This design was run with modified .lib files in place of the original ASAP7 PDK's. Gate delays, capacitances and power were changed (see the excerpt below), so these are not the results of the original ASAP7. The PDK's .lef, .gds and wire RC files are unchanged.

File: src/rtl/coil_scheduler.sv
// Angle-based multi-channel coil dwell/fire scheduler. Each channel starts dwelling when the
// crank phase passes its start angle and fires when it passes its end angle.
module coil_scheduler #(
    parameter  int N_CH          = 4,
    parameter  int PHASE_MAX     = 7200,
    parameter  int DWELL_MAX_CYC = 20000,
    parameter  int TMR_W         = 24,
    localparam int CH_W          = (N_CH > 1) ? $clog2(N_CH) : 1
) (
    input  logic            clk,
    input  logic            rst_n,
    input  logic [15:0]     eng_phase,
    input  logic            synced,
    input  logic            cfg_we,
    input  logic [CH_W-1:0] cfg_ch,
    input  logic            cfg_en,
    input  logic [15:0]     cfg_start,
    input  logic [15:0]     cfg_end,
    output logic            cfg_err,
    output logic [N_CH-1:0] coil_out,
    output logic [N_CH-1:0] fault
);

    typedef enum logic [1:0] {
        CH_OFF   = 2'd0,
        CH_WAIT  = 2'd1,
        CH_DWELL = 2'd2
    } ch_state_e;

    localparam logic [TMR_W-1:0] TMR_LAST = TMR_W'(DWELL_MAX_CYC - 1);

    // True when the phase moved from prv to cur and swept over ang; a wrap through zero counts.
    function automatic logic angle_crossed(
        input logic [15:0] prv,
        input logic [15:0] cur,
        input logic [15:0] ang
    );
        logic hit;
        if (prv < cur) begin
            hit = (ang > prv) && (ang <= cur);
        end else if (cur < prv) begin
            hit = (ang > prv) || (ang <= cur);
        end else begin
            hit = 1'b0;
        end
        return hit;
    endfunction

    function automatic logic cfg_legal(
        input logic [CH_W-1:0] ch,
        input logic [15:0]     st,
        input logic [15:0]     nd
    );
        return (32'(ch) < N_CH) && (32'(st) < PHASE_MAX) && (32'(nd) < PHASE_MAX);
    endfunction

    logic [15:0]      prev_phase_r;
    logic             prev_valid_r;
    logic             cfg_err_r;
    logic [N_CH-1:0]  coil_r;
    logic [N_CH-1:0]  fault_r;
    ch_state_e        state_r [N_CH];
    logic [15:0]      start_r [N_CH];
    logic [15:0]      end_r   [N_CH];
    logic [TMR_W-1:0] timer_r [N_CH];

    logic             eval_s;
    logic             cfg_ok_s;
    logic [N_CH-1:0]  start_x_s;
    logic [N_CH-1:0]  end_x_s;

    // Write qualification and crossing evaluation against the angles currently in force.
    always_comb begin
        eval_s    = synced && prev_valid_r;
        cfg_ok_s  = cfg_we && cfg_legal(cfg_ch, cfg_start, cfg_end);
        start_x_s = '0;
        end_x_s   = '0;
        for (int i = 0; i < N_CH; i++) begin
            if (eval_s) begin
                start_x_s[i] = angle_crossed(prev_phase_r, eng_phase, start_r[i]);
                end_x_s[i]   = angle_crossed(prev_phase_r, eng_phase, end_r[i]);
            end else begin
                start_x_s[i] = 1'b0;
                end_x_s[i]   = 1'b0;
            end
        end
    end

    // Phase history, config port and per-channel dwell state machines.
    always_ff @(posedge clk) begin
        if (!rst_n) begin
            prev_phase_r <= 16'd0;
            prev_valid_r <= 1'b0;
            cfg_err_r    <= 1'b0;
            coil_r       <= '0;
            fault_r      <= '0;
            for (int i = 0; i < N_CH; i++) begin
                state_r[i] <= CH_OFF;
                start_r[i] <= 16'd0;
                end_r[i]   <= 16'd0;
                timer_r[i] <= '0;
            end
        end else begin
            cfg_err_r <= cfg_we && !cfg_ok_s;
            if (synced) begin
                prev_phase_r <= eng_phase;
                prev_valid_r <= 1'b1;
            end else begin
                prev_phase_r <= prev_phase_r;
                prev_valid_r <= 1'b0;
            end
            for (int i = 0; i < N_CH; i++) begin
                if (cfg_ok_s && (32'(cfg_ch) == i)) begin
                    // A write always aborts any dwell in progress on that channel.
                    start_r[i] <= cfg_start;
                    end_r[i]   <= cfg_end;
                    state_r[i] <= cfg_en ? CH_WAIT : CH_OFF;
                    fault_r[i] <= 1'b0;
                    coil_r[i]  <= 1'b0;
                    timer_r[i] <= '0;
                end else if (!synced) begin
                    state_r[i] <= (state_r[i] == CH_OFF) ? CH_OFF : CH_WAIT;
                    coil_r[i]  <= 1'b0;
                    timer_r[i] <= '0;
                end else begin
                    case (state_r[i])
                        CH_OFF: begin
                            coil_r[i]  <= 1'b0;
                            timer_r[i] <= '0;
                        end
                        CH_WAIT: begin
                            timer_r[i] <= '0;
                            if (start_x_s[i] && !end_x_s[i]) begin
                                state_r[i] <= CH_DWELL;
                                coil_r[i]  <= 1'b1;
                            end else begin
                                coil_r[i]  <= 1'b0;
                            end
                        end
                        CH_DWELL: begin
                            if (end_x_s[i]) begin
                                state_r[i] <= CH_WAIT;
                                coil_r[i]  <= 1'b0;
                                timer_r[i] <= '0;
                            end else if (timer_r[i] == TMR_LAST) begin
                                state_r[i] <= CH_WAIT;
                                coil_r[i]  <= 1'b0;
                                fault_r[i] <= 1'b1;
                                timer_r[i] <= '0;
                            end else begin
                                coil_r[i]  <= 1'b1;
                                timer_r[i] <= timer_r[i] + TMR_W'(1);
                            end
                        end
                        default: begin
                            state_r[i] <= CH_OFF;
                            coil_r[i]  <= 1'b0;
                            timer_r[i] <= '0;
                        end
                    endcase
                end
            end
        end
    end

    assign cfg_err  = cfg_err_r;
    assign coil_out = coil_r;
    assign fault    = fault_r;

endmodule

File: config.mk
export PLATFORM = asap7
export DESIGN_NAME = coil_scheduler
export DESIGN_NICKNAME = d
export VERILOG_FILES = /design/src/rtl/coil_scheduler.sv
export SDC_FILE = /design/constraint.sdc
export NUM_CORES = 1
export LEC_CHECK = 0
export BUFFER_PORTS_ARGS = -buffer_cell BUFx2_ASAP7_75t_R
export CELL_PAD_IN_SITES_DETAIL_PLACEMENT = 0
export CELL_PAD_IN_SITES_GLOBAL_PLACEMENT = 1
export CORE_MARGIN = 1
export CORE_UTILIZATION = 50
export CORNER = TC
export DETAILED_ROUTE_END_ITERATION = 12
export PLACE_DENSITY = 0.92
export SLEW_MARGIN = 20
export SYNTH_ARGS = -nofsm -noshare
export SYNTH_HDL_FRONTEND = slang
export SYNTH_SLANG_ARGS = --single-unit
export TC_NLDM_LIB_FILES = /design/modified/asap7sc7p5t_AO_RVT_TT_nldm_211120.lib /design/modified/asap7sc7p5t_INVBUF_RVT_TT_nldm_220122.lib /design/modified/asap7sc7p5t_OA_RVT_TT_nldm_211120.lib /design/modified/asap7sc7p5t_SIMPLE_RVT_TT_nldm_211120.lib /design/modified/asap7sc7p5t_SEQ_RVT_TT_nldm_220123.lib
File: constraint.sdc
# times in ps, capacitances in fF
create_clock -name clk -period 530 [get_ports clk]
set_input_delay 26.5 -clock clk [delete_from_list [all_inputs] [get_ports clk]]
set_output_delay 26.5 -clock clk [all_outputs]
set_load 5 [all_outputs]
File: asap7_excerpts/config.mk
# Some lines of asap7/config.mk
# A value set with ?= is a default, which the design's own settings replace.
export DONT_USE_CELLS          = *x1p*_ASAP7* *xp*_ASAP7*
export DONT_USE_CELLS          += SDF* ICG*
export IO_PLACER_H             ?= M4
export IO_PLACER_V             ?= M5
export PLACE_DENSITY ?= 0.60
export MIN_ROUTING_LAYER       ?= M2
export MIN_CLK_ROUTING_LAYER   ?= M4
export MAX_ROUTING_LAYER       ?= M7
File: asap7_excerpts/tech.lef
# Some lines of asap7/lef/asap7_tech_1x_201209.lef
LAYER M1
  TYPE ROUTING ;
  DIRECTION VERTICAL ;
  PITCH 0.036 ;
  WIDTH 0.018 ;
END M1
LAYER M2
  TYPE ROUTING ;
  DIRECTION HORIZONTAL ;
  WIDTH 0.018 ;
  PITCH 0.045 0.036 ;
END M2
LAYER M3
  TYPE ROUTING ;
  DIRECTION VERTICAL ;
  PITCH 0.036 ;
  WIDTH 0.018 ;
END M3
LAYER M4
  TYPE ROUTING ;
  DIRECTION HORIZONTAL ;
  PITCH 0.048 ;
  WIDTH 0.024 ;
END M4
LAYER M5
  TYPE ROUTING ;
  DIRECTION VERTICAL ;
  PITCH 0.048 ;
  WIDTH 0.024 ;
END M5
LAYER M6
  TYPE ROUTING ;
  DIRECTION HORIZONTAL ;
  PITCH 0.064 ;
  WIDTH 0.032 ;
END M6
LAYER M7
  TYPE ROUTING ;
  DIRECTION VERTICAL ;
  PITCH 0.064 ;
  WIDTH 0.032 ;
  TYPE ROUTING ;
  DIRECTION VERTICAL ;
END M7
# Some lines of asap7/lef/asap7sc7p5t_28_R_1x_220121a.lef
SITE asap7sc7p5t
  CLASS CORE ;
  SIZE 0.054 BY 0.270 ;
END asap7sc7p5t
File: asap7_excerpts/setRC.tcl
# Some lines of asap7/setRC.tcl
# kohm/um and fF/um, for estimates until the routed wires are extracted.
set_layer_rc -layer M2 -resistance 4.62311E-02 -capacitance 1.84542E-01
set_layer_rc -layer M3 -resistance 3.63251E-02 -capacitance 1.53955E-01
set_layer_rc -layer M4 -resistance 2.03083E-02 -capacitance 1.89434E-01
set_layer_rc -layer M5 -resistance 1.93005E-02 -capacitance 1.71593E-01
set_layer_rc -layer M6 -resistance 1.18619E-02 -capacitance 1.76146E-01
set_layer_rc -layer M7 -resistance 1.25311E-02 -capacitance 1.47030E-01
set_wire_rc -signal -resistance 3.23151E-02 -capacitance 1.73323E-01
set_wire_rc -clock -resistance 5.13971E-02 -capacitance 1.44549E-01
File: asap7_excerpts/modified/cells.lib
/* modified .lib (not the original values) */
/* Excerpt of the modified library that the flow read. It holds, for a selection of cell families,
   the type with the most instances after synthesis (run 1). Some cells of the worst setup path
   after layout (run 1) are included. Some of that path's arcs have their delay table, with only the
   index points near the path's slews and loads. Of an arc's conditions, only those that set its
   delay on the path are kept. Further tables are examples, with their first few index points only.
   All files have the units and conditions of the first. Everything else is left out. */
/* /design/modified/asap7sc7p5t_AO_RVT_TT_nldm_211120.lib (modified) */
library (asap7sc7p5t_AO_RVT_TT_nldm_211120) {
  delay_model : table_lookup;
  capacitive_load_unit (1,ff);
  leakage_power_unit : "1pW";
  time_unit : "1ps";
  voltage_unit : "1V";
  nom_voltage : 0.7;
  lu_table_template (delay_template_7x7_x1) {
    variable_1 : input_net_transition;
    variable_2 : total_output_net_capacitance;
  }
  cell (AO21x1_ASAP7_75t_R) {
    area : 0.08748;
    leakage_power () {
      value : 166.226;
    }
    pin (Y) {
      direction : output;
      function : "(A1 * A2) + (B)";
      timing () {
        related_pin : "A1";
        timing_sense : positive_unate;
        timing_type : combinational;
        cell_rise (delay_template_7x7_x1) {
          index_1 ("5, 10, 20");
          index_2 ("0.72, 1.44");
          values ( \
            "9.42396, 11.2736", \
            "10.0502, 11.8989", \
            "11.2004, 13.0511" \
          );
        }
      }
    }
    pin (A1) {
      direction : input;
      capacitance : 0.650549;
    }
    pin (A2) {
      direction : input;
      capacitance : 0.666923;
    }
    pin (B) {
      direction : input;
      capacitance : 0.667762;
    }
  }
}
/* /design/modified/asap7sc7p5t_INVBUF_RVT_TT_nldm_220122.lib (modified) */
library (asap7sc7p5t_INVBUF_RVT_TT_nldm_211120) {
  lu_table_template (delay_template_7x7_x1) {
    variable_1 : input_net_transition;
    variable_2 : total_output_net_capacitance;
  }
  power_lut_template (power_template_7x7_x1) {
    variable_1 : input_transition_time;
    variable_2 : total_output_net_capacitance;
  }
  cell (BUFx2_ASAP7_75t_R) {
    area : 0.0729;
    leakage_power () {
      value : 133.697;
    }
    pin (Y) {
      direction : output;
      function : "A";
      timing () {
        related_pin : "A";
        timing_sense : positive_unate;
        timing_type : combinational;
        cell_rise (delay_template_7x7_x1) {
          index_1 ("5, 10, 20");
          index_2 ("1.44, 2.88");
          values ( \
            "9.94068, 11.8869", \
            "10.9842, 12.8895", \
            "12.8805, 14.7987" \
          );
        }
      }
      internal_power () {
        related_pin : "A";
        rise_power (power_template_7x7_x1) {
          index_1 ("5, 10, 20");
          index_2 ("1.44, 2.88");
          values ( \
            "0.286758, 0.300472", \
            "0.280744, 0.293319", \
            "0.268226, 0.276253" \
          );
        }
      }
    }
    pin (A) {
      direction : input;
      capacitance : 0.438109;
    }
  }
  cell (INVx1_ASAP7_75t_R) {
    area : 0.04374;
    leakage_power () {
      value : 79.2961;
    }
    pin (Y) {
      direction : output;
      function : "!A";
      timing () {
        related_pin : "A";
        timing_sense : negative_unate;
        timing_type : combinational;
        cell_rise (delay_template_7x7_x1) {
          index_1 ("5, 10, 20");
          index_2 ("0.72, 1.44");
          values ( \
            "5.94015, 8.46348", \
            "7.48145, 9.98967", \
            "9.97015, 13.131" \
          );
        }
      }
    }
    pin (A) {
      direction : input;
      capacitance : 0.626127;
    }
  }
}
/* /design/modified/asap7sc7p5t_OA_RVT_TT_nldm_211120.lib (modified) */
library (asap7sc7p5t_OA_RVT_TT_nldm_211120) {
  lu_table_template (delay_template_7x7_x1) {
    variable_1 : input_net_transition;
    variable_2 : total_output_net_capacitance;
  }
  power_lut_template (power_template_7x7_x1) {
    variable_1 : input_transition_time;
    variable_2 : total_output_net_capacitance;
  }
  cell (OA211x2_ASAP7_75t_R) {
    area : 0.11664;
    leakage_power () {
      value : 155.277;
    }
    pin (Y) {
      direction : output;
      function : "(A1 * B * C) + (A2 * B * C)";
      timing () {
        related_pin : "A1";
        timing_sense : positive_unate;
        timing_type : combinational;
        cell_rise (delay_template_7x7_x1) {
          index_1 ("5, 10, 20");
          index_2 ("1.44, 2.88");
          values ( \
            "15.1085, 17.513", \
            "15.9178, 18.3252", \
            "17.6953, 20.094" \
          );
        }
      }
      internal_power () {
        related_pin : "C";
        when : "(!A1 * A2 * B)";
        rise_power (power_template_7x7_x1) {
          index_1 ("5, 10, 20");
          index_2 ("1.44, 2.88, 5.76");
          values ( \
            "0.297395, 0.307164, 0.319645", \
            "0.29428, 0.304269, 0.317607", \
            "0.292062, 0.301284, 0.313821" \
          );
        }
      }
    }
    pin (A1) {
      direction : input;
      capacitance : 0.400235;
    }
    pin (A2) {
      direction : input;
      capacitance : 0.423865;
    }
    pin (B) {
      direction : input;
      capacitance : 0.322926;
    }
    pin (C) {
      direction : input;
      capacitance : 0.331652;
    }
  }
}
/* /design/modified/asap7sc7p5t_SIMPLE_RVT_TT_nldm_211120.lib (modified) */
library (asap7sc7p5t_SIMPLE_RVT_TT_nldm_211120) {
  lu_table_template (delay_template_7x7_x1) {
    variable_1 : input_net_transition;
    variable_2 : total_output_net_capacitance;
  }
  cell (AND3x1_ASAP7_75t_R) {
    area : 0.08748;
    leakage_power () {
      value : 164.239;
    }
    pin (Y) {
      direction : output;
      function : "(A * B * C)";
      timing () {
        related_pin : "C";
        timing_sense : positive_unate;
        timing_type : combinational;
        cell_rise (delay_template_7x7_x1) {
          index_1 ("5, 10");
          index_2 ("0.72, 1.44");
          values ( \
            "17.7092, 20.5582", \
            "18.4561, 21.3003" \
          );
        }
      }
    }
    pin (A) {
      direction : input;
      capacitance : 0.583857;
    }
    pin (B) {
      direction : input;
      capacitance : 0.547485;
    }
    pin (C) {
      direction : input;
      capacitance : 0.546767;
    }
  }
  cell (MAJx2_ASAP7_75t_R) {
    area : 0.13122;
    leakage_power () {
      value : 178.943;
    }
    pin (Y) {
      direction : output;
      function : "(A * B) + (A * C) + (B * C)";
      timing () {
        related_pin : "A";
        timing_sense : positive_unate;
        timing_type : combinational;
        cell_rise (delay_template_7x7_x1) {
          index_1 ("5, 10");
          index_2 ("1.44, 2.88, 5.76");
          values ( \
            "15.0465, 17.7164, 22.2498", \
            "16.0707, 18.7354, 23.2685" \
          );
        }
      }
    }
    pin (A) {
      direction : input;
      capacitance : 0.573713;
    }
    pin (B) {
      direction : input;
      capacitance : 1.0826;
    }
    pin (C) {
      direction : input;
      capacitance : 0.92065;
    }
  }
  cell (NAND2x1_ASAP7_75t_R) {
    area : 0.08748;
    leakage_power () {
      value : 85.7614;
    }
    pin (Y) {
      direction : output;
      function : "(!A) + (!B)";
      timing () {
        related_pin : "A";
        timing_sense : negative_unate;
        timing_type : combinational;
        cell_rise (delay_template_7x7_x1) {
          index_1 ("5, 10, 20");
          index_2 ("0.72, 1.44, 2.88");
          values ( \
            "9.44316, 12.1406, 17.4017", \
            "11.0042, 13.7901, 19.0337", \
            "14.3331, 17.0666, 22.3752" \
          );
        }
      }
    }
    pin (A) {
      direction : input;
      capacitance : 0.990183;
    }
    pin (B) {
      direction : input;
      capacitance : 0.990331;
    }
  }
  cell (NOR2x1_ASAP7_75t_R) {
    area : 0.08748;
    leakage_power () {
      value : 92.731;
    }
    pin (Y) {
      direction : output;
      function : "(!A * !B)";
      timing () {
        related_pin : "A";
        timing_sense : negative_unate;
        timing_type : combinational;
        cell_rise (delay_template_7x7_x1) {
          index_1 ("5, 10, 20");
          index_2 ("0.72, 1.44, 2.88");
          values ( \
            "6.45732, 8.40936, 12.2549", \
            "7.50346, 9.4709, 13.3364", \
            "9.16443, 11.3537, 15.24" \
          );
        }
      }
    }
    pin (A) {
      direction : input;
      capacitance : 1.07146;
    }
    pin (B) {
      direction : input;
      capacitance : 1.08838;
    }
  }
  cell (OR2x2_ASAP7_75t_R) {
    area : 0.08748;
    leakage_power () {
      value : 235.792;
    }
    pin (Y) {
      direction : output;
      function : "(A) + (B)";
      timing () {
        related_pin : "B";
        timing_sense : positive_unate;
        timing_type : combinational;
        cell_fall (delay_template_7x7_x1) {
          index_1 ("10, 20, 40");
          index_2 ("1.44, 2.88, 5.76");
          values ( \
            "18.797, 21.4676, 25.9092", \
            "21.3109, 23.982, 28.4273", \
            "25.9476, 28.6587, 33.1267" \
          );
        }
      }
    }
    pin (A) {
      direction : input;
      capacitance : 0.491515;
    }
    pin (B) {
      direction : input;
      capacitance : 0.505141;
    }
  }
  cell (OR3x1_ASAP7_75t_R) {
    area : 0.08748;
    pin (Y) {
      direction : output;
      function : "(A) + (B) + (C)";
      timing () {
        related_pin : "C";
        timing_sense : positive_unate;
        timing_type : combinational;
        cell_fall (delay_template_7x7_x1) {
          index_1 ("10, 20, 40");
          index_2 ("1.44, 2.88, 5.76, 11.52");
          values ( \
            "25.4832, 30.1244, 38.1291, 53.0546", \
            "27.1084, 31.7303, 39.7612, 54.6866", \
            "30.0125, 34.6665, 42.6747, 57.631" \
          );
        }
      }
    }
    pin (A) {
      direction : input;
      capacitance : 0.573764;
    }
    pin (B) {
      direction : input;
      capacitance : 0.53647;
    }
    pin (C) {
      direction : input;
      capacitance : 0.536748;
    }
  }
  cell (OR5x1_ASAP7_75t_R) {
    area : 0.11664;
    pin (Y) {
      direction : output;
      function : "(A) + (B) + (C) + (D) + (E)";
      timing () {
        related_pin : "A";
        timing_sense : positive_unate;
        timing_type : combinational;
        cell_fall (delay_template_7x7_x1) {
          index_1 ("20, 40, 80, 160");
          index_2 ("2.88, 5.76");
          values ( \
            "40.146, 49.4045", \
            "44.2053, 53.5968", \
            "51.5653, 60.9738", \
            "61.9732, 71.4131" \
          );
        }
      }
    }
    pin (A) {
      direction : input;
      capacitance : 0.501161;
    }
    pin (B) {
      direction : input;
      capacitance : 0.455577;
    }
    pin (C) {
      direction : input;
      capacitance : 0.453966;
    }
    pin (D) {
      direction : input;
      capacitance : 0.454577;
    }
    pin (E) {
      direction : input;
      capacitance : 0.490766;
    }
  }
  cell (XNOR2x2_ASAP7_75t_R) {
    area : 0.16038;
    leakage_power () {
      value : 210.518;
    }
    pin (Y) {
      direction : output;
      function : "(A * B) + (!A * !B)";
    }
    pin (A) {
      direction : input;
      capacitance : 0.894843;
    }
    pin (B) {
      direction : input;
      capacitance : 0.86512;
    }
  }
  cell (XOR2x2_ASAP7_75t_R) {
    area : 0.16038;
    pin (Y) {
      direction : output;
      function : "(A * !B) + (!A * B)";
      timing () {
        related_pin : "B";
        timing_sense : negative_unate;
        timing_type : combinational;
        when : "A";
        cell_rise (delay_template_7x7_x1) {
          index_1 ("10, 20, 40");
          index_2 ("1.44, 2.88");
          values ( \
            "32.9039, 36.5429", \
            "36.2298, 39.8683", \
            "41.8711, 45.5727" \
          );
        }
      }
    }
    pin (A) {
      direction : input;
      capacitance : 0.84717;
    }
    pin (B) {
      direction : input;
      capacitance : 0.894269;
    }
  }
}
/* /design/modified/asap7sc7p5t_SEQ_RVT_TT_nldm_220123.lib (modified) */
library (asap7sc7p5t_SEQ_RVT_TT_nldm_220123) {
  lu_table_template (delay_template_7x7) {
    variable_1 : input_net_transition;
    variable_2 : total_output_net_capacitance;
  }
  power_lut_template (passive_power_template_7x1) {
    variable_1 : input_transition_time;
  }
  cell (DFFHQNx1_ASAP7_75t_R) {
    area : 0.2916;
    leakage_power () {
      value : 229.737;
    }
    pin (QN) {
      direction : output;
      function : "IQN";
      timing () {
        related_pin : "CLK";
        timing_sense : non_unate;
        timing_type : rising_edge;
        cell_fall (delay_template_7x7) {
          index_1 ("5, 10");
          index_2 ("2.88, 5.76");
          values ( \
            "56.5871, 68.5164", \
            "58.2558, 70.1854" \
          );
        }
      }
    }
    pin (CLK) {
      direction : input;
      capacitance : 0.52221;
      internal_power () {
        when : "(!D * !QN)";
        fall_power (passive_power_template_7x1) {
          index_1 ("5, 10");
          values ( \
            "0.625482, 0.621741" \
          );
        }
      }
    }
    pin (D) {
      direction : input;
      capacitance : 0.614704;
    }
    ff (IQN,IQNN) {
      clocked_on : "CLK";
      next_state : "!D";
    }
  }
}
Results with the modified .lib:
* Cells and area after synthesis (run 1), for the excerpt's cell types
** Instances and area
- BUFx2 :: count 318, area of all instances 23.182 um^2
- DFFHQNx1 :: count 258, area of all instances 75.233 um^2
- NAND2x1 :: count 233, area of all instances 20.383 um^2
- OA211x2 :: count 186, area of all instances 21.695 um^2
- XNOR2x2 :: count 134, area of all instances 21.491 um^2
- INVx1 :: count 134, area of all instances 5.861 um^2
- AND3x1 :: count 107, area of all instances 9.360 um^2
- OR2x2 :: count 79, area of all instances 6.911 um^2
- OR3x1 :: count 64, area of all instances 5.599 um^2
- AO21x1 :: count 62, area of all instances 5.424 um^2
- XOR2x2 :: count 57, area of all instances 9.142 um^2
- MAJx2 :: count 57, area of all instances 7.480 um^2
- NOR2x1 :: count 42, area of all instances 3.674 um^2
- OR5x1 :: count 21, area of all instances 2.449 um^2
- other types (22) :: count 371, area of all instances 44.965 um^2
- all cells :: count 2123, area of all instances 262.848 um^2

* Worst setup path after layout (run 1), arc by arc
Extracted parasitics: loads include the wires, and delays are computed at the effective capacitance, not at the whole load.
** Start of the path
- Path kind :: register to register
- Clock arrival at the launching flip-flop :: 48.2 ps
** Arc by arc
- DFFHQNx1 :: arc CLK->QN, edges rise->fall, input wire delay 0.0 ps, slew at the input 9.3 ps, fanout 5, output load 3.79 fF, cell delay 61.7 ps
- OR5x1 :: arc A->Y, edges fall->fall, input wire delay 0.4 ps, slew at the input 40.5 ps, fanout 6, output load 4.35 fF, cell delay 48.9 ps
- OR5x1 :: arc D->Y, edges fall->fall, input wire delay 0.3 ps, slew at the input 34.0 ps, fanout 5, output load 3.69 fF, cell delay 51.0 ps
- OR5x1 :: arc E->Y, edges fall->fall, input wire delay 0.3 ps, slew at the input 30.0 ps, fanout 4, output load 2.82 fF, cell delay 47.9 ps
- OR3x1 :: arc C->Y, edges fall->fall, input wire delay 0.1 ps, slew at the input 24.8 ps, fanout 5, output load 3.47 fF, cell delay 34.0 ps
- OR4x1 :: arc D->Y, edges fall->fall, input wire delay 0.3 ps, slew at the input 24.5 ps, fanout 4, output load 2.89 fF, cell delay 39.7 ps
- OR3x1 :: arc C->Y, edges fall->fall, input wire delay 0.1 ps, slew at the input 23.2 ps, fanout 3, output load 2.26 fF, cell delay 30.1 ps
- OR2x2 :: arc B->Y, edges fall->fall, input wire delay 0.1 ps, slew at the input 18.1 ps, fanout 4, output load 3.16 fF, cell delay 23.8 ps
- XOR2x2 :: arc B->Y, edges fall->rise, input wire delay 0.3 ps, slew at the input 13.7 ps, fanout 1, output load 0.60 fF, cell delay 32.0 ps
- AND3x1 :: arc C->Y, edges rise->rise, input wire delay 0.0 ps, slew at the input 9.1 ps, fanout 1, output load 0.72 fF, cell delay 18.3 ps
** At the end point
- Data arrival time :: 437.6 ps
- Required time :: 563.1 ps
- Path slack :: 125.5 ps

Results with the modified .lib:
==> results of run 1 <==
==> final cells by class <==
cell class	count	area, um2
inverters	134	5.86
fillers	2543	259
repair buffers	109	8.21
well taps	168	4.90
clock buffers	23	6.42
flip-flops and latches	258	75.2
multi-input cells	1413	159
clock inverters	9	1.57
==> synth_stat cells (2+ instances only) <==
| cell type | instances | area (um2) |
|---|---|---|
| NAND2x1 | 233 | 20.4 |
| DFFHQNx1 | 258 | 75.2 |
| NOR2x1 | 42 | 3.67 |
| NAND3x1 | 5 | 0.802 |
| XOR2x2 | 57 | 9.14 |
| AO22x1 | 19 | 2.49 |
| AO21x1 | 62 | 5.42 |
| MAJx2 | 57 | 7.48 |
| AO221x1 | 21 | 3.06 |
| OAI22x1 | 26 | 3.79 |
| OA222x2 | 2 | 0.350 |
| AND4x1 | 36 | 3.67 |
| AND2x2 | 67 | 5.86 |
| AOI22x1 | 14 | 2.04 |
| AOI221x1 | 4 | 0.816 |
| OAI21x1 | 28 | 3.27 |
| AO32x1 | 7 | 0.816 |
| BUFx2 | 318 | 23.2 |
| AND5x1 | 15 | 1.75 |
| XNOR2x2 | 134 | 21.5 |
| OR2x2 | 79 | 6.91 |
| AND3x1 | 107 | 9.36 |
| AO211x2 | 4 | 0.933 |
| OA211x2 | 186 | 21.7 |
| OA21x2 | 27 | 2.76 |
| OA22x2 | 28 | 4.08 |
| OR4x1 | 38 | 3.88 |
| AOI21x1 | 12 | 1.40 |
| INVx1 | 134 | 5.86 |
| NOR3x1 | 4 | 0.642 |
| OR5x1 | 21 | 2.45 |
| AOI211x1 | 11 | 1.92 |
| OR3x1 | 64 | 5.60 |
==> worst min-delay path: stages <==
cell	delay, ps
BUFx2	9
BUFx2	11
OA211x2	17
==> cells in the final DEF, fill, tap and decap left out, types with 42 or more instances in the layout <==
master      n
AND3x1    107
OR3x1      64
AO21x1     62
AND2x2     67
OR2x2      79
OA211x2   186
DFFHQNx1  258
MAJx2      57
NAND2x1   233
XNOR2x2   134
XOR2x2     57
NOR2x1     42
INVx1     134
BUFx2      91
==> path summary, 6_finish.rpt <==
| path | startpoint | endpoint | cells after the start |
|---|---|---|---|
| worst max register to register | timer_r[1][0] | timer_r[1][22] | 9 |
| worst max-delay path | timer_r[1][0] | timer_r[1][22] | 9 |
| worst min-delay path | cfg_start[9] | start_r[3][9] | 3 |
| worst min register to register | fault[2] | fault[2] | 1 |
==> flip-flops by register name, indices dropped and copies added (netlist names) <==
signal,flops
timer_r,96
end_r,64
start_r,64
prev_phase_r,16
state_r,8
coil_out,4
fault,4
cfg_err,1
prev_valid_r,1
==> logic make-up after synthesis <==
kind of cell,synth area share [%]
buffers and inverters,11.0
AOI/OAI and AO/OA,21.1
adders and majority gates,2.85
and+or+nand+nor,24.7
DFF,28.6
xor gates and xnor gates,11.7
==> report_power, final <==
group	internal [uW]	switching [uW]	total (uW)
clock network	439	232	670
registers	641	8.03	649
logic	126	85.1	212
total	1210	325	1530
==> metal layers <==
metal / part of all wire, % / GRT usage [%] / wire, um
M7: 0 / 0 / 0
M6: 0 / 0 / 0
M5: 2.8 / 2.24 / 152
M4: 8.9 / 1.14 / 487
M3: 50 / 22.1 / 2750
M2: 38 / 24.5 / 2070
==> stage by stage <==
step	utilization [%]	total power, uW	setup WS [ps]	hold WS, ps	area [um2]
after floorplan	-	848	142	25.9	263
after global placement	48.3	865	130	36.4	251
after detailed placement	48.3	867	124	37.0	251
after CTS	50.2	1540	126	0.928	261
after global routing	50.2	1560	117	1.04	261
final	50.2	1530	125	2.17	261
==> results.sh, run 1 <==
export IMPL_status="finished clean"
export IMPL_startpoint_type="flop"
export IMPL_synth_flop_cell="DFFHQNx1"
export IMPL_clock_sinks=258
export IMPL_dieWidth_um=24.9
export IMPL_rrSetupSlack_ps=125
export IMPL_clock_path_buffers=3
export IMPL_synth_cell_types=36
export IMPL_p_leak_uw=0.272
export IMPL_syn_area_per_cell_um2=0.124
export IMPL_hpwl_um=3910
export IMPL_peakVddDrop_mv=3.33
export IMPL_grt_overflow_total=0
export IMPL_finalNetCount=1989
export IMPL_grt_usage_pct=10.4
export IMPL_core_area_um2=519
export IMPL_critical_path_top_delay_family="simple AND/OR/NAND/NOR gates"
export IMPL_grt_max_degree=83
export IMPL_synth_net_count=2178
export IMPL_power_density_nw_per_um2=5870
export IMPL_root_buffer="BUFx8"
export IMPL_crit_path_end_kind="flop"
export IMPL_initial_utilization_pct=50.6
export IMPL_cts_tree="done"
export IMPL_synth_async_reset_ratio_pct=0
export IMPL_cts_resized=0
export IMPL_grt_pass1_wl_um=8360
export IMPL_rsz0062_at_grt="false"
export IMPL_synth_seq_cells=258
export IMPL_drv_slew=0
export IMPL_finalHoldViolCount=0
export IMPL_path_buf_inv=0
export IMPL_dieHeight_um=24.9
export IMPL_cp_max_fo=6
export IMPL_numPortBuffers=63
export IMPL_grt_pass1_vias=16200
export IMPL_clk_pin_slew_ps=12
export IMPL_setup_tns_ps=0
export IMPL_cts_hold_buf=28
export IMPL_slowest_delay_ps=62
export IMPL_slowest_stage="DFFHQNx1"
export IMPL_cts_buffers_inserted=18
export IMPL_syn_cell_area_um2=263
export IMPL_crit_path_frequent_cell="OR5x1"
export IMPL_area_growth_pct=-0.793
export IMPL_gp_congestion=0.585
export IMPL_setup_viol=0
export IMPL_max_slew_margin_rel_pct=44.6
export IMPL_finalCritPeriodShare_pct=76.3
export IMPL_required_ps=563
export IMPL_dp_cells=2054
export IMPL_fp_row_count=84
export IMPL_h_tree_depth=1
export IMPL_routedWlPerCell_um=2.58
export IMPL_skew_ps=5.72
export IMPL_path_cells="OR5x1, OR5x1, OR5x1, OR3x1, OR4x1, OR3x1, OR2x2, XOR2x2, AND3x1"
export IMPL_ys_warn_count=1
export IMPL_drt_first_iter_violations=535
export IMPL_antenna_cells=0
export IMPL_vias=18100
export IMPL_cp_data_arrival_time_ps=438
export IMPL_die_area_um2=621
export IMPL_layout_drive_gt1_share_pct=40.3
export IMPL_vias_per_cell=8.55
export IMPL_insertion_delay_ps=48
export IMPL_drt_wl_total_um=5460
export IMPL_tightest_slew_ps=177
export IMPL_cts_setup_buffers=0
export IMPL_drv_cap=0
export IMPL_min_path_type="in2reg"
export IMPL_criticalPathCategory="reg2reg"
export IMPL_first_pass_iters=4
export IMPL_io_pins=64
export IMPL_ant_nets=0
export IMPL_period_needed_ps=405
export IMPL_drcViolationCount=0
export IMPL_fmax_ghz=2.47
export IMPL_yosysSeqAreaShare_pct=28.6
export IMPL_finalNonFillerCells=2114
export IMPL_synthCells=2123
Note: power is estimated with default switching activity, not from simulation.
==> run 2: changes to the inputs <==
--- a/config.mk
+++ b/config.mk
@@ -9,10 +9,10 @@
 export CELL_PAD_IN_SITES_DETAIL_PLACEMENT = 0
 export CELL_PAD_IN_SITES_GLOBAL_PLACEMENT = 1
 export CORE_MARGIN = 1
-export CORE_UTILIZATION = 50
+export CORE_UTILIZATION = 46
 export CORNER = TC
 export DETAILED_ROUTE_END_ITERATION = 12
-export PLACE_DENSITY = 0.92
+export PLACE_DENSITY = 0.9
 export SLEW_MARGIN = 20
 export SYNTH_ARGS = -nofsm -noshare
 export SYNTH_HDL_FRONTEND = slang
==> constraint.sdc (replaced) <==
# times in ps, capacitances in fF
create_clock -name clk -period 350 [get_ports clk]
set_input_delay 17.5 -clock clk [delete_from_list [all_inputs] [get_ports clk]]
set_output_delay 17.5 -clock clk [all_outputs]
set_load 5 [all_outputs]
Results with the modified .lib:
==> run 2 against run 1 <==
Against the previous run:
- first-iteration DRC count is 6.4% lower
- worst hold slack better by 1.2 ps
- wire length is 5.0% higher
- register-to-register slack worse by 110 ps
- sequential share of layout area is 1.1 points lower
- highest routed layer unchanged
- critical path depth stayed put
- final cell count is 5.6% higher
- combinational power is 66% higher
- power is 62% higher
- core utilization is 2.5 points lower
- clock skew is 0.23 ps lower
- global-route usage is 0.39 points lower
==> results.sh, run 2 (same netlist as run 1, synthesis figures left out) <==
export IMPL_clk_pin_slew_ps=10
export IMPL_placed_area_um2=258
export IMPL_routedWlPerCell_um=2.57
export IMPL_layout_drive_gt1_share_pct=43.6
export IMPL_final_common_cell="DFFHQNx1"
export IMPL_ant_nets=0
export IMPL_p_leak_uw=0.289
export IMPL_skew_ps=5.49
export IMPL_cp_max_fo=4
export IMPL_grt_use_m2_pct=23.1
export IMPL_slowest_stage="DFFHQNx1"
export IMPL_first_pass_iters=4
export IMPL_setup_viol=0
export IMPL_crit_path_end_kind="flop"
export IMPL_seq_area_um2=75.2
export IMPL_p_int_uw=1990
export IMPL_finalNetCount=2101
export IMPL_cts_tree="done"
export IMPL_final_cell_mix="DFFHQNx1, NAND2x1, OA211x2, INVx1, XNOR2x2"
export IMPL_max_slew_margin_rel_pct=40.5
export IMPL_cp_data_arrival_time_ps=373
export IMPL_criticalPathCategory="reg2reg"
export IMPL_fp_row_count=88
export IMPL_drv_cap=0
export IMPL_m4_usage_pct=1.95
export IMPL_combPwrFrac_pct=14.2
export IMPL_tightest_slew_ps=190
export IMPL_finalCritPeriodShare_pct=96.7
export IMPL_startpoint="timer_r[0][3]"
export IMPL_clock_sinks=258
export IMPL_hpwl_um=4130
export IMPL_vias=18500
export IMPL_dieHeight_um=25.9
export IMPL_hold_slack_ps=3.38
export IMPL_path_buf_inv=0
export IMPL_vias_per_cell=8.28
export IMPL_use_m3_pct=21.0
export IMPL_status="finished clean"
export IMPL_reg2reg_from="timer_r[0][3]"
export IMPL_regMostFlops="timer_r"
export IMPL_gp_congestion=0.588
export IMPL_grt_pass1_vias=16700
export IMPL_io_pins=64
export IMPL_numPortBuffers=63
export IMPL_multiInputGateArea_um2=159
export IMPL_min_delay_start="cfg_start[0]"
export IMPL_grt_overflow_total=0
export IMPL_peakVddDrop_mv=5.16
export IMPL_root_buffer="BUFx8"
export IMPL_grt_max_degree=112
export IMPL_die_area_um2=671
export IMPL_grt_pass1_wl_um=8750
export IMPL_busiest_layer="M2"
export IMPL_grt_usage_pct=9.96
export IMPL_drcViolationCount=0
export IMPL_dieWidth_um=25.9
export IMPL_cts_buffers_inserted=19
export IMPL_startpoint_type="flop"
export IMPL_antenna_cells=0
export IMPL_fmax_ghz=2.95
export IMPL_drv_slew=0
export IMPL_h_tree_depth=1
export IMPL_fin_util_pct=47.8
export IMPL_totalPowerFinal_uw=2480
export IMPL_core_area_um2=567
export IMPL_power_frac_clock_pct=46.3
export IMPL_required_ps=384
export IMPL_top_regs="timer_r (96), end_r (64), start_r (64)"
export IMPL_rsz0062_at_grt="false"
export IMPL_largest_reg_flops=96
export IMPL_path_cells="OR5x1, OR3x1, OR3x2, OR4x1, OR5x1, OR3x1, OR4x1, XOR2x2, AND2x2"
export IMPL_critical_path_top_delay_family="simple AND/OR/NAND/NOR gates"
export IMPL_p_seq_share_pct=39.5
export IMPL_final_fill_count=2715
export IMPL_p_sw_uw=488
export IMPL_area_growth_pct=3.05
export IMPL_drt_first_iter_violations=501
export IMPL_min_path_type="in2reg"
export IMPL_initial_utilization_pct=46.3
export IMPL_clock_path_buffers=3
export IMPL_slowest_delay_ps=54
export IMPL_period_needed_ps=339
export IMPL_power_density_nw_per_um2=9150
export IMPL_fin_area_um2=271
export IMPL_drt_wl_total_um=5730
export IMPL_finalHoldViolCount=0
export IMPL_insertion_delay_ps=49
export IMPL_p_sw_share_pct=19.7
## run 2: final timing paths
path                    endpoint  slack [ps]  cells past startpoint
setup / recovery  timer_r[0][23]          11                      9
hold / removal     start_r[3][0]           3                      4
setup reg to reg  timer_r[0][23]          11                      9
hold reg to reg         fault[2]          50                      1
## run 2: power groups by stage
stage	Combinational, uW	Clock [uW]	Sequential, uW
4_1_cts	350	1150	980
6_report	352	1150	978
5_1_grt	361	1180	977
3_5_place_dp	330	0	998
2_1_floorplan	291	0	994
3_3_place_gp	327	0	997
## run 2: per-stage QoR
step / setup slack, ps / setup TNS (ps) / std cells
global placement: 11.6 / 0 / 2136
floorplan: -36.6 / -119 / 2123
finish: 11.4 / 0 / 2232
detailed placement: 6.63 / 0 / 2136
global route: 2.73 / 0 / 2232
CTS: 7.42 / 0 / 2231
## run 2: cell type report
class	instances	share of cell area [%]
multi-input combinational	1413	58.5
sequential	258	27.8
timing repair buffer	220	6.51
clock buffer	28	2.93
inverter	134	2.16
tap	176	1.89
clock inverter	3	0.183
## run 2: worst register-to-register path, stage delays in order, from the launching register on
cell and delay [ps]:
DFFHQNx1 54, OR5x1 42, OR3x1 30, OR3x2 29, OR4x1 31, OR5x1 35
OR3x1 24, OR4x1 32, XOR2x2 32, AND2x2 15
## run 2: layer usage
layer / share of wire, % / wire length (um) / up-vias
M7: 0 / 0 / -
M6: 0 / 0 / 0
M5: 2.9 / 166 / 0
M4: 9.9 / 567 / 112
M3: 50 / 2850 / 1036
M2: 37 / 2150 / 10300
M1: - / - / 7081
## run 2: repair_timing
item                                   in CTS  in global routing
setup buffers                               0                  1
endpoints found under the hold margin     112                  0
setup endpoints to repair                   0                  1
hold buffers                               64                  0
gates resized for setup                     0                  0
==> run 3: changes to the inputs <==
--- a/config.mk
+++ b/config.mk
@@ -13,6 +13,7 @@
 export CORNER = TC
 export DETAILED_ROUTE_END_ITERATION = 12
 export PLACE_DENSITY = 0.9
+export REMOVE_ABC_BUFFERS = 1
 export SLEW_MARGIN = 20
 export SYNTH_ARGS = -nofsm -noshare
 export SYNTH_HDL_FRONTEND = slang
Results with the modified .lib:
==> run 3 against run 2 <==
Against the previous run:
- count of clock-buffer cells in the layout is 1 lower
- core utilization is 0.12 points higher
- sequential power hardly changed
- highest routed layer is now M7
- largest power group unchanged
- first-iteration DRC count is 17% lower
- global-route usage is 0.20 points lower
- critical endpoint is now timer_r[1][22]
==> results.sh, run 3 (same netlist as run 1, synthesis figures left out) <==
export IMPL_status="finished clean"
export IMPL_crit_path_frequent_cell="OR5x1"
export IMPL_p_sw_share_pct=20.4
export IMPL_path_buf_inv=0
export IMPL_crit_path_end_kind="flop"
export IMPL_grt_pass1_wl_um=8660
export IMPL_r2r_cells=9
export IMPL_startpoint_type="flop"
export IMPL_slowest_delay_ps=48
export IMPL_p_sw_uw=513
export IMPL_antenna_cells=0
export IMPL_die_area_um2=671
export IMPL_fp_row_count=88
export IMPL_peakVddDrop_mv=5.53
export IMPL_cts_tree="done"
export IMPL_timing_final_ws_setup_ps=7.68
export IMPL_fin_util_pct=47.9
export IMPL_vias=18600
export IMPL_power_density_nw_per_um2=9280
export IMPL_p_seq_share_pct=38.8
export IMPL_grt_max_degree=89
export IMPL_finalHoldViolCount=0
export IMPL_top_regs="timer_r (96), end_r (64), start_r (64)"
export IMPL_power_frac_clock_pct=47.3
export IMPL_required_ps=385
export IMPL_grt_usage_pct=9.76
export IMPL_finalNetCount=2103
export IMPL_gp_congestion=0.600
export IMPL_dieHeight_um=25.9
export IMPL_path_depth=9
export IMPL_ant_nets=0
export IMPL_initial_utilization_pct=46.3
export IMPL_placed_area_um2=257
export IMPL_drt_first_iter_violations=418
export IMPL_drv_cap=0
export IMPL_layout_drive_gt1_share_pct=43.7
export IMPL_routedWlPerCell_um=2.52
export IMPL_largest_reg_flops=96
export IMPL_area_growth_pct=3.31
export IMPL_first_pass_iters=4
export IMPL_max_slew_margin_rel_pct=52.0
export IMPL_cp_endpoint="timer_r[1][22]"
export IMPL_setup_viol=0
export IMPL_insertion_delay_ps=50
export IMPL_drt_wl_total_um=5640
export IMPL_tightest_slew_ps=154
export IMPL_io_pins=64
export IMPL_fmax_ghz=2.92
export IMPL_vias_per_cell=8.32
export IMPL_finalCritPeriodShare_pct=97.8
export IMPL_pre_cts_ws_ps=3.64
export IMPL_core_area_um2=567
export IMPL_r2r_end="timer_r[1][22]"
export IMPL_path_cells="OR5x1, OR5x1, OR5x1, OR3x1, OR4x1, OR3x1, OR2x2, XOR2x2, AND3x1"
export IMPL_numPortBuffers=63
export IMPL_final_cell_mix="DFFHQNx1, NAND2x1, OA211x2, INVx1, XNOR2x2"
export IMPL_drcViolationCount=0
export IMPL_period_needed_ps=342
export IMPL_rrSetupSlack_ps=8
export IMPL_combPwrFrac_pct=13.9
export IMPL_p_int_uw=2010
export IMPL_skew_ps=6.08
export IMPL_grt_pass1_vias=16800
export IMPL_clock_path_buffers=3
export IMPL_reg2reg_from="timer_r[1][4]"
export IMPL_cts_resized=0
export IMPL_drv_slew=0
export IMPL_cts_buffers_inserted=20
export IMPL_grt_overflow_total=0
export IMPL_clk_pin_slew_ps=11
export IMPL_root_buffer="BUFx8"
export IMPL_fin_area_um2=272
export IMPL_slowest_stage="DFFHQNx1"
export IMPL_final_common_cell="DFFHQNx1"
export IMPL_regMostFlops="timer_r"
export IMPL_critical_path_top_delay_family="simple AND/OR/NAND/NOR gates"
export IMPL_hpwl_um=4040
export IMPL_cp_data_arrival_time_ps=377
export IMPL_h_tree_depth=1
export IMPL_clock_sinks=258
export IMPL_cp_max_fo=4
export IMPL_dieWidth_um=25.9
export IMPL_startpoint="timer_r[1][4]"
export IMPL_min_path_type="in2reg"
export IMPL_criticalPathCategory="reg2reg"
export IMPL_p_leak_uw=0.291
## run 3: metrics by stage
stage / hold slack (ps) / total power (uW) / TNS [ps] / instances
floorplan: 16.9 / 1230 / -1104 / 1805
global placement: 27.5 / 1320 / 0 / 2134
detailed placement: 28.0 / 1330 / 0 / 2134
CTS: 0.366 / 2520 / 0 / 2231
global route: 0.414 / 2560 / -1.60 / 2238
finish: 2.57 / 2520 / 0 / 2238
## run 3: cell type report
cell class | count | area [um2]
sequential | 258 | 75.2
timing repair buffer | 221 | 17.7
multi-input combinational | 1413 | 159
clock buffer | 27 | 7.99
tap | 176 | 5.13
inverter | 134 | 5.86
fill | 2625 | 296
clock inverter | 9 | 1.09
## run 3: worst reg2reg max path, stage delays in order, from the launching register on
cell and delay (ps):
DFFHQNx1 48, OR5x1 41, OR5x1 40, OR5x1 40, OR3x1 26, OR4x1 35
OR3x1 27, OR2x2 21, XOR2x2 32, AND3x1 18
## run 3: power by group through the flow
stage / clock network [uW] / logic, uW / registers [uW]
detailed placement: 0 / 329 / 997
finish: 1190 / 350 / 976
global route: 1220 / 359 / 974
CTS: 1200 / 347 / 978
floorplan: 0 / 225 / 1010
global placement: 0 / 324 / 996
## run 3: metal layers
layer / wire length [um] / up-vias / global-route usage (%)
M7: 1 / - / 0
M6: 0 / 2 / 0
M5: 140 / 2 / 1.84
M4: 576 / 117 / 2.19
M3: 2800 / 1102 / 20.4
M2: 2120 / 10300 / 22.7
M1: - / 7089 / -
## run 3: worst min path at each step
stage | start | end | slack, ps | cells after the start
2_1_floorplan | cfg_we | cfg_err | 17 | 1
3_3_place_gp | cfg_we | cfg_err | 27 | 2
3_5_place_dp | cfg_we | cfg_err | 28 | 2
4_1_cts | eng_phase[0] | prev_phase_r[0] | 0.4 | 2
5_1_grt | cfg_start[4] | start_r[2][4] | 0.4 | 4
6_report | cfg_start[2] | start_r[0][2] | 3 | 4
## run 3: timing repair
item | in CTS | in global routing
setup endpoints to repair | 0 | 1
hold endpoints to repair | 111 | 5
hold buffers | 61 | 3
setup buffers | 0 | 4
